$ cat src/rtl/upsample_repeat.sv
// Rate restorer: emits every input sample FACTOR times, either held or zero-stuffed,
// behind a 2-entry input FIFO and a single group register.
module upsample_repeat #(
    parameter int DW     = 8,
    parameter int FACTOR = 4
) (
    input  logic          clk,
    input  logic          rst,
    input  logic          i_valid,
    output logic          i_ready,
    input  logic [DW-1:0] i_data,
    input  logic          zero_ins,
    output logic          o_valid,
    input  logic          o_ready,
    output logic [DW-1:0] o_data,
    output logic          o_first,
    output logic          o_last
);
    localparam int CW = $clog2(FACTOR);
    localparam logic [CW-1:0] CNT_LAST = CW'(FACTOR - 1);

    // input FIFO state
    logic [DW-1:0] fifo_mem_reg [0:1];
    logic          wr_ptr_reg;
    logic          rd_ptr_reg;
    logic          full_reg;
    logic          empty_reg;
    logic          full_next;
    logic          empty_next;
    logic          i_ready_reg;

    // group register
    logic [DW-1:0] cur_data_reg;
    logic          cur_zero_reg;
    logic          cur_valid_reg;
    logic [CW-1:0] cnt_reg;

    logic in_fire;
    logic out_fire;
    logic cnt_last;
    logic cur_free;
    logic pop;
    logic bypass;
    logic push;

    assign in_fire  = i_valid & i_ready_reg & ~rst;
    assign out_fire = cur_valid_reg & o_ready & ~rst;
    assign cnt_last = (cnt_reg == CNT_LAST);
    assign cur_free = ~cur_valid_reg | (out_fire & cnt_last);

    // An idle group register takes the FIFO head first; a fresh sample only skips
    // the FIFO when nothing older is waiting.
    assign pop    = cur_free & ~empty_reg;
    assign bypass = cur_free & empty_reg & in_fire;
    assign push   = in_fire & ~bypass;

    always_comb begin
        full_next  = full_reg;
        empty_next = empty_reg;
        if (push && !pop) begin
            empty_next = 1'b0;
            full_next  = (~wr_ptr_reg == rd_ptr_reg);
        end else if (pop && !push) begin
            full_next  = 1'b0;
            empty_next = (~rd_ptr_reg == wr_ptr_reg);
        end
    end

    always_ff @(posedge clk) begin
        if (push) begin
            fifo_mem_reg[wr_ptr_reg] <= i_data;
        end
    end

    // i_ready comes from next-state occupancy, so o_ready never reaches it combinationally
    always_ff @(posedge clk) begin
        if (rst) begin
            wr_ptr_reg  <= 1'b0;
            rd_ptr_reg  <= 1'b0;
            full_reg    <= 1'b0;
            empty_reg   <= 1'b1;
            i_ready_reg <= 1'b0;
        end else begin
            if (push) begin
                wr_ptr_reg <= ~wr_ptr_reg;
            end
            if (pop) begin
                rd_ptr_reg <= ~rd_ptr_reg;
            end
            full_reg    <= full_next;
            empty_reg   <= empty_next;
            i_ready_reg <= ~full_next;
        end
    end

    always_ff @(posedge clk) begin
        if (rst) begin
            cur_data_reg  <= '0;
            cur_zero_reg  <= 1'b0;
            cur_valid_reg <= 1'b0;
            cnt_reg       <= '0;
        end else if (cur_free) begin
            cnt_reg <= '0;
            if (pop) begin
                cur_data_reg  <= fifo_mem_reg[rd_ptr_reg];
                cur_zero_reg  <= zero_ins;
                cur_valid_reg <= 1'b1;
            end else if (bypass) begin
                cur_data_reg  <= i_data;
                cur_zero_reg  <= zero_ins;
                cur_valid_reg <= 1'b1;
            end else begin
                cur_valid_reg <= 1'b0;
            end
        end else if (out_fire) begin
            cnt_reg <= cnt_reg + CW'(1);
        end
    end

    assign i_ready = i_ready_reg;
    assign o_valid = cur_valid_reg;
    assign o_data  = ((cnt_reg == '0) || !cur_zero_reg) ? cur_data_reg : '0;
    assign o_first = cur_valid_reg & (cnt_reg == '0);
    assign o_last  = cur_valid_reg & cnt_last;

endmodule

$ cat config.mk
export PLATFORM = ihp-sg13g2
export DESIGN_NAME = upsample_repeat
export DESIGN_NICKNAME = d
export VERILOG_FILES = /design/src/rtl/upsample_repeat.sv
export SDC_FILE = /design/constraint.sdc
export NUM_CORES = 1
export LEC_CHECK = 0
export BUFFER_PORTS_ARGS = -buffer_cell sg13g2_buf_2
export CORE_MARGIN = 18
export CORE_UTILIZATION = 45
export DETAILED_ROUTE_END_ITERATION = 6
export GPL_ROUTABILITY_DRIVEN = 0
export PLACE_DENSITY_LB_ADDON = 0.05
export SETUP_SLACK_MARGIN = 0.15
export SLEW_MARGIN = 20
export SYNTH_ARGS = -nofsm -noshare
export SYNTH_HDL_FRONTEND = slang
export SYNTH_SLANG_ARGS = --single-unit
$ cat constraint.sdc
create_clock -name clk -period 1.2 [get_ports clk]
set_clock_uncertainty 0.1 [all_clocks]
set_input_delay 0.18 -clock clk [delete_from_list [all_inputs] [get_ports clk]]
set_output_delay 0.18 -clock clk [all_outputs]
set_load 0.005 [all_outputs]
## Word level (Yosys, flattened, before mapping)

Memories as Yosys holds them, arrays and structs flattened. A register that Yosys moved wholly into a read port is not among the register bits.
Cells that the tools add are included.

- Bits in registers: 17
- Latch bits: 0
- Memory bits (writable): 16
- Memory bits (read-only): 0
- Bits of input ports: 13
- Output and inout bits: 12
- Word-level logic and storage cells: 59
- Memories: 1

- Add/subtract/negate cells: 1
- $mul: 0
- Div/mod/pow operators: 0
- Magnitude comparators: 0
- Equality and inequality tests: 3
- Shift-type cells: 0
- Mux-type cells: 15
- Bitwise gates (word level): 19
- Reduce and logical (&&, ||, !) cells: 11

Memories:

| name | words | width | rd ports | clocked after memory_dff | write ports | line | RTL |
|---|---|---|---|---|---|---|---|
| fifo_mem_reg | 2 | 8 | 1 | 1 | 1 | 23 | `logic [DW-1:0] fifo_mem_reg [0:1];` |

Operator list:

| kind | count |
|---|---|
| $mux W8 | 3 |
| $mux W1 | 12 |
| $and A1 B1 Y1 | 11 |
| $not A1 Y1 | 7 |
| $reduce_bool A2 Y1 | 2 |
| $logic_not A1 Y1 | 3 |
| $add A2 B1 Y2 const B | 1 |
| $eq A1 B1 Y1 | 2 |
| $eq A2 B2 Y1 const B | 1 |
| $logic_and A1 B1 Y1 | 2 |
| $logic_not A2 Y1 | 1 |
| $reduce_and A2 Y1 | 1 |
| $reduce_or A2 Y1 | 1 |
| $logic_or A1 B1 Y1 | 1 |
| $or A1 B1 Y1 | 1 |

## Depth between registers and ports, before layout

Gate-level depths: netlist of run 1.

- Depth in word-level cells: 13
- Mapped depth: 7
- Gate-level depth less buffers: 4

## Least setup slack after synthesis of run 1

Ideal clock, no wire load.

- Kind: reg-to-reg
- Start point: register cnt_reg[0]
- End point: memory fifo_mem_reg[0][5]
- Setup time: 122 ps
- Arrival time: 918 ps
- Required time: 978 ps
- Slack: 60 ps
- Stages on the path, launching flop included: 7
- Buffers on the path: 2
- Clock period less this slack: 1140 ps
- Cells stage by stage: dfrbpq_1 -> nand3_1 -> o21ai_1 -> buf_2 -> a21o_1 -> buf_8 -> mux2_1

- Longest elaborated chain between the ends: 9

RTL lines:

| element | line | RTL |
|---|---|---|
| start, declared | 36 | `logic [CW-1:0] cnt_reg;` |
| start signal, assigned | 116 | `cnt_reg <= cnt_reg + CW'(1);` |
| $eq A2 B2 Y1 | 48 | `assign cnt_last = (cnt_reg == CNT_LAST);` |
| $and A1 B1 Y1 | 49 | `assign cur_free = ~cur_valid_reg \| (out_fire & cnt_last);` |
| $or A1 B1 Y1 | 49 |  |
| $and A1 B1 Y1 (2 in series) | 54 | `assign bypass = cur_free & empty_reg & in_fire;` |
| $not A1 Y1 | 55 | `assign push = in_fire & ~bypass;` |
| $and A1 B1 Y1 | 55 |  |
| $mux W1 | 70 | `if (push) begin` |
| $mux W1 (implied by the code) | 71 | `fifo_mem_reg[wr_ptr_reg] <= i_data;` |
| end, declared | 23 |  |

Every way passes these cells.

## Worst setup path in the final report of run 1

- Start point: register cnt_reg[0]
- End point: memory fifo_mem_reg[0][2]

Same word-level chain as after synthesis.

==> metrics.cfg, run 1 <==
[clocking]
cts_buffer_depth = 2
clk_latency_ns = 0.22
cts_tree = built
cts_buffers = 9
path_clk_slew_ns = 0.04
htreeDepth = 3
cts_sinks = 34
cts-root-buf = buf_4

[synth]
synth.distinct_cells = 28
synth_warnings = 1
synth_area_um2 = 3150
syn_inst = 166
ys_seq_elements = 34
yosysSeqAreaShare_pct = 52.9
avgSynthCellArea_um2 = 19.0

[global_routing]
overflow = 0
grt_pass1_vias = 1485
grt_pass1_wl_um = 8550
track_usage_pct = 5.53
grt_max_degree = 9
antenna_found_initial = 0

[power_and_ir_drop]
power.total_uw = 2520
seq_power_share_pct = 68.4
intPower_uw = 2110
comb_power_share_pct = 9.4
p_leak_uw = 0.177
p_clk_share_pct = 22.3
ir_worst_vdd_mv = 3.75
switching_share_pct = 16.2
power_density_nw_per_um2 = 611
power_switching_uw = 409

[placed_design]
place_hpwl_um = 4020
port_buffers = 24
dp_slack_ns = -0.00385

[route]
drtIter0Drc = 54
totalWireLength_um = 5170
num_vias = 1354
postRouteAntennaNets = 0
drt_pass1_iterations = 4
route.detailed.drc = 0
post_drt_wl_per_cell_um = 19.4
vias_per_cell = 5.09

[sta]
period_share_pct = 97.4
setup_violations = 0
fin_ws_ns = 0.0310
slew_headroom_pct = 92.6
rsz0062_at_grt = true
fin_crit_ns = 1.17
drv_slew = 0
tightest_slew_ns = 0.185
drv_fanout = 0
setup_tns_ns = 0
hold_viol = 0
max_clock_freq_mhz = 855

[die]
die-height_um = 120
rows = 21
core_um2 = 6590
start_util_pct = 47.8
num_tap_cells = 0
die-area_um2 = 14300
die_x_um = 120
ioPinCount = 25

[layout]
largest_reg_flops = 16
layout_common_cells = tiehi (34), buf_2 (32), dfrbpq_1 (30)
drive_gt1_share_pct = 23.3
antennaDiodeCount = 0
area_growth_pct = 30.8
postLayoutCoreUtil_pct = 62.5
final_common_cell = tiehi
nNetsFinal = 275

[critical_path]
crit_type = flip-flop to flip-flop
crit_required_ns = 1.20
cp.arrival_ns = 1.17
ff2ff_setup_slack_ns = 0.03
crit_path_end_kind = flip-flop
crit_path_start_kind = flip-flop
worstPathMaxFanout = 6

[status]
status = complete, no violations

[min_path]
hp-class = input pin to flip-flop

[job]
drv_cap = 0

-- cell usage after synthesis --
| cell type | instances | area share, % |
|---|---|---|
| o21ai_1 | 10 | 2.9 |
| nand2_2 | 1 | 0.35 |
| nand3_1 | 3 | 0.86 |
| a21oi_1 | 3 | 0.86 |
| a21o_1 | 1 | 0.40 |
| nor2_1 | 12 | 2.8 |
| nor3_1 | 1 | 0.29 |
| nand3b_1 | 1 | 0.40 |
| xor2_1 | 2 | 0.92 |
| buf_4 | 1 | 0.46 |
| buf_2 | 3 | 0.86 |
| buf_8 | 2 | 1.5 |
| mux2_1 | 26 | 15 |
| nand2_1 | 6 | 1.4 |
| nor2b_1 | 5 | 1.4 |
| and2_1 | 10 | 2.9 |
| and3_1 | 3 | 1.2 |
| inv_1 | 11 | 1.9 |
| nand2b_1 | 10 | 2.9 |
| xnor2_1 | 1 | 0.46 |
| a221oi_1 | 9 | 4.1 |
| buf_1 | 4 | 0.92 |
| or2_1 | 2 | 0.58 |
| nor4_1 | 2 | 0.69 |
| dfrbpq_1 | 34 | 53 |
| tiehi | 1 | 0.23 |
| a21oi_2 | 1 | 0.46 |
| or3_1 | 1 | 0.40 |
-- worst paths after layout --
path,from,to,depth (start not counted)
worst min-delay path,i_data[4],fifo_mem_reg[1][4]$_DFFE_PP_,2
worst max register to register,cnt_reg[0]$_SDFFE_PP0P_,fifo_mem_reg[0][2]$_DFFE_PP_,6
worst min register to register,cur_data_reg[2]$_SDFFE_PP0P_,cur_data_reg[2]$_SDFFE_PP0P_,2
worst max-delay path,cnt_reg[0]$_SDFFE_PP0P_,fifo_mem_reg[0][2]$_DFFE_PP_,6
-- metal layers --
metal | wire length (um) | GRT usage [%] | up-vias
Metal1 | - | - | 759
Metal2 | 2720 | 14.0 | 574
Metal3 | 2330 | 8.76 | 21
Metal4 | 122 | 0 | 0
Metal5 | 0 | 0 | -
-- power by group through the flow --
stage	sequential [uW]	clock, uW	combinational [uW]
6_report	1720	560	235
5_1_grt	1730	629	264
4_1_cts	1720	575	223
3_5_place_dp	1740	0	212
3_3_place_gp	1730	0	209
2_1_floorplan	1720	0	155
-- final cells by class --
| cell class | instances | area [um2] |
|---|---|---|
| Tie cell | 34 | 247 |
| Clock buffer | 9 | 131 |
| Inverter | 11 | 59.9 |
| Sequential cell | 34 | 1670 |
| Fill cell | 345 | 2470 |
| Multi-Input combinational cell | 110 | 1340 |
| Clock inverter | 6 | 32.7 |
| Timing Repair Buffer | 62 | 639 |
-- kinds of logic (layout without fill, tap and decap cells) --
logic type | count (synthesis) | after routing | share of synthesized area (%)
other | 1 | 34 | 0.230
AND/OR/NAND/NOR | 57 | 57 | 16.1
XOR/XNOR | 3 | 3 | 1.38
multiplexers | 26 | 26 | 15.0
AO/OA/AOI/OAI | 24 | 24 | 8.76
flip-flops | 34 | 34 | 52.9
buffers and inverters | 21 | 88 | 5.65
-- critical path, cell delays in order (launching register included) --
cell,delay (ns)
dfrbpq_2,0.21
nand3_1,0.11
o21ai_1,0.15
buf_1,0.10
a21o_2,0.13
buf_8,0.09
mux2_1,0.16
-- through the flow --
| step | hold slack (ns) | area [um2] | std cells |
|---|---|---|---|
| final | 0.0692 | 4120 | 266 |
| after global routing | 0.0515 | 4120 | 266 |
| after CTS | 0.0622 | 4000 | 261 |
| after detailed placement | 0.195 | 3730 | 237 |
| after global placement | 0.195 | 3730 | 237 |
| after floorplan | 0.172 | 3410 | 199 |
-- repair_timing --
item | 4_1_cts | 5_1_grt
hold buffers | 1 | 0
endpoints found under the setup margin | 38 | 42
setup buffers | 8 | 5
pin swaps | 18 | 10
gates resized for setup | 13 | 12
hold endpoints to repair | 1 | 0
Power figures use the tool's default switching activity.
==> run 2: changes to the inputs <==
==> constraint.sdc (replaced) <==
create_clock -name clk -period 1.2 [get_ports clk]
set_clock_uncertainty 0.1 [all_clocks]
set_input_delay 0.24 -clock clk [delete_from_list [all_inputs] [get_ports clk]]
set_output_delay 0.24 -clock clk [all_outputs]
set_load 0.005 [all_outputs]
==> metrics.cfg, run 2 (synthesis gave the netlist of run 1 again) <==
[power_and_ir_drop]
seq_power_share_pct = 68.5  ; about the same
power.total_uw = 2510  ; about the same
ir_worst_vdd_mv = 9.29  ; +150%
power_switching_uw = 415  ; +1.6%
intPower_uw = 2100  ; -0.38%
comb_power_share_pct = 9.1  ; -0.3 points
p_clk_share_pct = 22.4  ; about the same
power_density_nw_per_um2 = 623  ; +2.1%
p_leak_uw = 0.179  ; +0.94%
switching_share_pct = 16.5  ; +0.27 points

[clocking]
cts-root-buf = buf_4
clk_latency_ns = 0.22  ; about the same
hold_buffers = 0  ; -1
cts_tree = built
cts_sinks = 34  ; unchanged
cts_buffers = 9  ; unchanged
cts_buffer_depth = 2  ; unchanged
path_clk_slew_ns = 0.04  ; about the same
htreeDepth = 3  ; unchanged

[route]
vias_per_cell = 5.31  ; +4.4%
wl_metal2_um = 3010  ; +10%
route.detailed.drc = 0  ; unchanged
drtIter0Drc = 57  ; +5.6%
wl_metal4_um = 157  ; +29%
dr_wl_metal3_um = 2470  ; +6.2%
drt_pass1_iterations = 4  ; unchanged
totalWireLength_um = 5640  ; +9.0%
num_vias = 1408  ; +4.0%
post_drt_wl_per_cell_um = 21.3  ; +9.4%
postRouteAntennaNets = 0  ; unchanged

[layout]
stdcell_area_um2 = 4030  ; -2.1%
layout_common_cells = buf_2 (36), tiehi (34), dfrbpq_1 (32)
area_growth_pct = 28.1
antennaDiodeCount = 0  ; unchanged
fillCellCount = 356  ; +3.2%
multi_input_area_um2 = 1320  ; -1.2%
nNetsFinal = 274  ; -0.36%
drive_gt1_share_pct = 21.1  ; -2.2 points
seq_area_um2 = 1670  ; -0.22%
stdcell_count = 265  ; -0.38%
final_common_cell = buf_2
largest_reg_flops = 16  ; unchanged

[global_routing]
grt_pass1_vias = 1463  ; -1.5%
track_usage_pct = 5.79  ; +0.27 points
grt_pass1_wl_um = 8940  ; +4.5%
grt_max_degree = 9  ; unchanged
antenna_found_initial = 0  ; unchanged
overflow = 0  ; unchanged

[critical_path]
slowest_delay_ns = 0.18  ; -0.03 ns
worstPathMaxFanout = 8  ; +2
slowest_stage = dfrbpq_1
crit_path_start_kind = flip-flop
crit_type = flip-flop to output port
cp_common_cell = buf_2
crit_required_ns = 0.86  ; -0.34 ns
cp_cell_sequence = buf_2, o21ai_1, buf_2, and2_1, buf_2
cp.arrival_ns = 0.89  ; -0.28 ns
crit_path_end_kind = output port

[sta]
tightest_slew_ns = 0.188  ; +0.00239 ns
fin_ws_ns = -0.0274  ; -0.0584 ns
max_clock_freq_mhz = 815  ; -4.8%
drv_slew = 0  ; unchanged
setup_violations = 10  ; +10
drv_fanout = 0  ; unchanged
rsz0062_at_grt = true
fin_crit_ns = 1.23  ; +0.0584 ns
hold_viol = 0  ; unchanged
setup_tns_ns = -0.218  ; -0.218 ns
period_share_pct = 102  ; +4.9 points
slew_headroom_pct = 92.5  ; -0.095 points

[die]
die_x_um = 120  ; unchanged
die-height_um = 120  ; unchanged
core_um2 = 6590  ; unchanged
die-area_um2 = 14300  ; unchanged
rows = 21  ; unchanged
start_util_pct = 47.8  ; unchanged
ioPinCount = 25  ; unchanged
num_tap_cells = 0  ; unchanged

[placed_design]
port_buffers = 24  ; unchanged
place_inst = 239  ; +0.84%
postPlaceCellArea_um2 = 3720  ; -0.24%
place_hpwl_um = 4270  ; +6.2%
dp_slack_ns = -0.0888  ; -0.0849 ns

[status]
violations = setup timing
status = finished with violations

[job]
drv_cap = 0  ; unchanged

[min_path]
hp-class = input pin to flip-flop

## run 2: cell count changes in the layout (fill, tap and decap cells not counted), sizes merged
cell,before,now
dlygate4sd3,1,0
## run 2: power by group through the flow
stage	logic (uW)	registers [uW]	clock network, uW
floorplan	157	1720	0
global placement	210	1740	0
detailed placement	217	1740	0
CTS	224	1720	583
global route	259	1730	634
finish	230	1720	562
## run 2: layer usage
metal   GRT usage, %  up-vias  part of all wire [%]
Metal4             0        0                   2.8
Metal1             -      753                     -
Metal2          14.8      630                    53
Metal5             0        -                     0
Metal3          9.04       25                    44
## run 2: worst paths after layout
path                                     start                            to  slack, ns  cells past startpoint
setup / recovery       cnt_reg[1]$_SDFFE_PP0P_                     o_data[4]      -0.03                      5
hold / removal                       i_data[6]  fifo_mem_reg[0][6]$_DFFE_PP_       0.13                      2
setup reg to reg       cnt_reg[0]$_SDFFE_PP0P_  cur_data_reg[0]$_SDFFE_PP0P_      -0.01                      7
hold reg to reg   cur_data_reg[3]$_SDFFE_PP0P_  cur_data_reg[3]$_SDFFE_PP0P_       0.21                      2
## run 2: per-stage QoR
step	hold slack [ns]	utilization [%]
after floorplan	0.172	-
after global placement	0.189	56.5
after detailed placement	0.197	56.5
after CTS	0.120	60.2
after global routing	0.106	61.2
final	0.131	61.2
## run 2: cell type report
type                    count  share of cell area, %
clock buffers               9                   3.24
clock inverters             6                  0.810
inverters                  11                   1.48
multi-input cells         110                   32.7
flip-flops and latches     34                   41.4
tie cells                  34                   6.12
repair buffers             61                   14.2
## run 2: critical path, delay by kind of cell, from the launching register on
kind,cells,cell delay (ns)
flops,1,0.18
buf+inv,3,0.28
simple gates,1,0.10
compound gates,1,0.10
## run 2: what timing repair did
item	4_1_cts	5_1_grt
gates resized for setup	10	4
setup buffers	5	6
pin swaps	16	15
setup endpoints to repair	39	42
==> run 3: changes to the inputs <==
BUFFER_PORTS_ARGS = unset   (was -buffer_cell sg13g2_buf_2)
DONT_BUFFER_PORTS = 1   (was unset)
==> metrics.cfg, run 3 (synthesis gave the netlist of run 1 again) <==
[global_routing]
track_usage_pct = 5.79  ; -0.0072 points
grt_busiest_layer = Metal2
grtUsagemetal3_pct = 8.99  ; -0.051 points
grt_pass1_wl_um = 8720  ; -2.4%
grt_pass1_vias = 1384  ; -5.4%
overflow = 0  ; unchanged
grt_util_metal4_pct = 0.465  ; +0.47 points
antenna_found_initial = 0  ; unchanged
grt_max_degree = 11  ; +2
grtUsagemetal2_pct = 14.4  ; -0.43 points

[power_and_ir_drop]
ir_worst_vdd_mv = 2.81  ; -70%
p_leak_uw = 0.188  ; +4.8%
power_density_nw_per_um2 = 635  ; +1.9%
power.total_uw = 2490  ; -1.1%

[route]
route.detailed.drc = 0  ; unchanged
num_vias = 1314  ; -6.7%
drt_pass1_iterations = 5  ; +1
drtIter0Drc = 94  ; +65%
vias_per_cell = 5.43  ; +2.2%
totalWireLength_um = 5690  ; +0.94%
postRouteAntennaNets = 0  ; unchanged
post_drt_wl_per_cell_um = 23.5  ; +11%

[layout]
postLayoutCoreUtil_pct = 59.4  ; -1.8 points
drive_gt1_share_pct = 17.4  ; -3.8 points
stdcell_count = 242  ; -8.7%
stdcell_area_um2 = 3910  ; -3.0%
final_common_cell = tiehi
antennaDiodeCount = 0  ; unchanged
largest_reg_flops = 16  ; unchanged
area_growth_pct = 24.3
layout_common_cells = tiehi (34), dfrbpq_1 (31), mux2_1 (26)
nNetsFinal = 251  ; -8.4%

[critical_path]
crit_required_ns = 1.21  ; +0.35 ns
crit_buf_inv = 4  ; +1
critical-path-top-delay-family = buffers and inverters
crit_type = flip-flop to flip-flop
crit_path_start_kind = flip-flop
worstPathMaxFanout = 3  ; -5
cp_common_cell = buf_8
cp_cell_sequence = buf_8, buf_4, buf_8, and3_1, or3_1, a221oi_1, buf_1, nor2_1
crit_path_end_kind = flip-flop
cp.arrival_ns = 1.21  ; +0.32 ns
slowest_delay_ns = 0.20  ; +0.02 ns
slowest_stage = dfrbpq_2

[die]
die-area_um2 = 14300  ; unchanged
num_tap_cells = 0  ; unchanged
core_um2 = 6590  ; unchanged
die_x_um = 120  ; unchanged
die-height_um = 120  ; unchanged
rows = 21  ; unchanged
ioPinCount = 25  ; unchanged
start_util_pct = 47.8  ; unchanged

[clocking]
cts-root-buf = buf_4
path_clk_slew_ns = 0.04  ; about the same
htreeDepth = 3  ; unchanged
cts_sinks = 34  ; unchanged
cts_buffer_depth = 2  ; unchanged
cts_buffers = 9  ; unchanged
cts_tree = built
clk_latency_ns = 0.23  ; about the same

[status]
status = finished with violations
violations = setup timing

[sta]
drv_slew = 0  ; unchanged
fin_ws_ns = -0.00458  ; +0.0228 ns
drv_fanout = 0  ; unchanged
max_clock_freq_mhz = 830  ; +1.9%
rsz0062_at_grt = true
finalHoldWorstSlack_ns = 0.0378  ; -0.0933 ns
slew_headroom_pct = 91.1  ; -1.4 points
period_share_pct = 100  ; -1.9 points
hold_viol = 0  ; unchanged
setup_violations = 1  ; -9
fin_crit_ns = 1.20  ; -0.0228 ns
tightest_slew_ns = 0.222  ; +0.0347 ns

[placed_design]
postPlaceCellArea_um2 = 3470  ; -6.9%
place_hpwl_um = 4000  ; -6.3%
port_buffers = 0  ; -100%
place_inst = 208  ; -13%

[min_path]
hp-class = input pin to flip-flop

[job]
drv_cap = 0  ; unchanged

run 3: cell count changes in the layout (fill, tap and decap cells not counted), sizes merged:
cell	delta
dlygate4sd3	+2
buf	-25
run 3: final cells by class:
cell class,count,area [um2]
clock buffer,9,131
clock inverter,6,32.7
fill,353,2680
inverter,11,59.9
multi-input combinational,110,1340
sequential,34,1670
tie,34,247
timing repair buffer,38,428
run 3: power by group:
group	switching, uW	internal (uW)
combinational	84.9	111
clock	281	289
sequential	41.7	1680
total	407	2080
run 3: repair_timing:
| action | in CTS | in global routing |
|---|---|---|
| pin swaps | 19 | 10 |
| setup endpoints to repair | 40 | 42 |
| hold buffers | 1 | 1 |
| gates resized for setup | 17 | 9 |
| endpoints found under the hold margin | 9 | 1 |
| setup buffers | 15 | 1 |
run 3: layer usage:
| metal | vias to the layer above | wire (um) |
|---|---|---|
| Metal1 | 706 | - |
| Metal4 | 0 | 179 |
| Metal5 | - | 0 |
| Metal2 | 585 | 2960 |
| Metal3 | 23 | 2550 |
run 3: through the flow:
| stage | setup WS [ns] | TNS, ns |
|---|---|---|
| 6_report | -0.00458 | -0.00458 |
| 2_1_floorplan | 0.0285 | 0 |
| 3_3_place_gp | 0.00975 | 0 |
| 5_1_grt | -0.0625 | -0.686 |
| 3_5_place_dp | -0.0110 | -0.0150 |
| 4_1_cts | 0.00243 | 0 |
run 3: final timing paths:
kind,slack (ns),end,from,depth (start not counted)
setup / recovery,-0.005,i_ready$_SDFF_PP0_,cnt_reg[1]$_SDFFE_PP0P_,8
hold / removal,0.04,fifo_mem_reg[1][4]$_DFFE_PP_,i_data[4],1
setup reg to reg,-0.005,i_ready$_SDFF_PP0_,cnt_reg[1]$_SDFFE_PP0P_,8
hold reg to reg,0.20,cur_data_reg[1]$_SDFFE_PP0P_,cur_data_reg[1]$_SDFFE_PP0P_,2
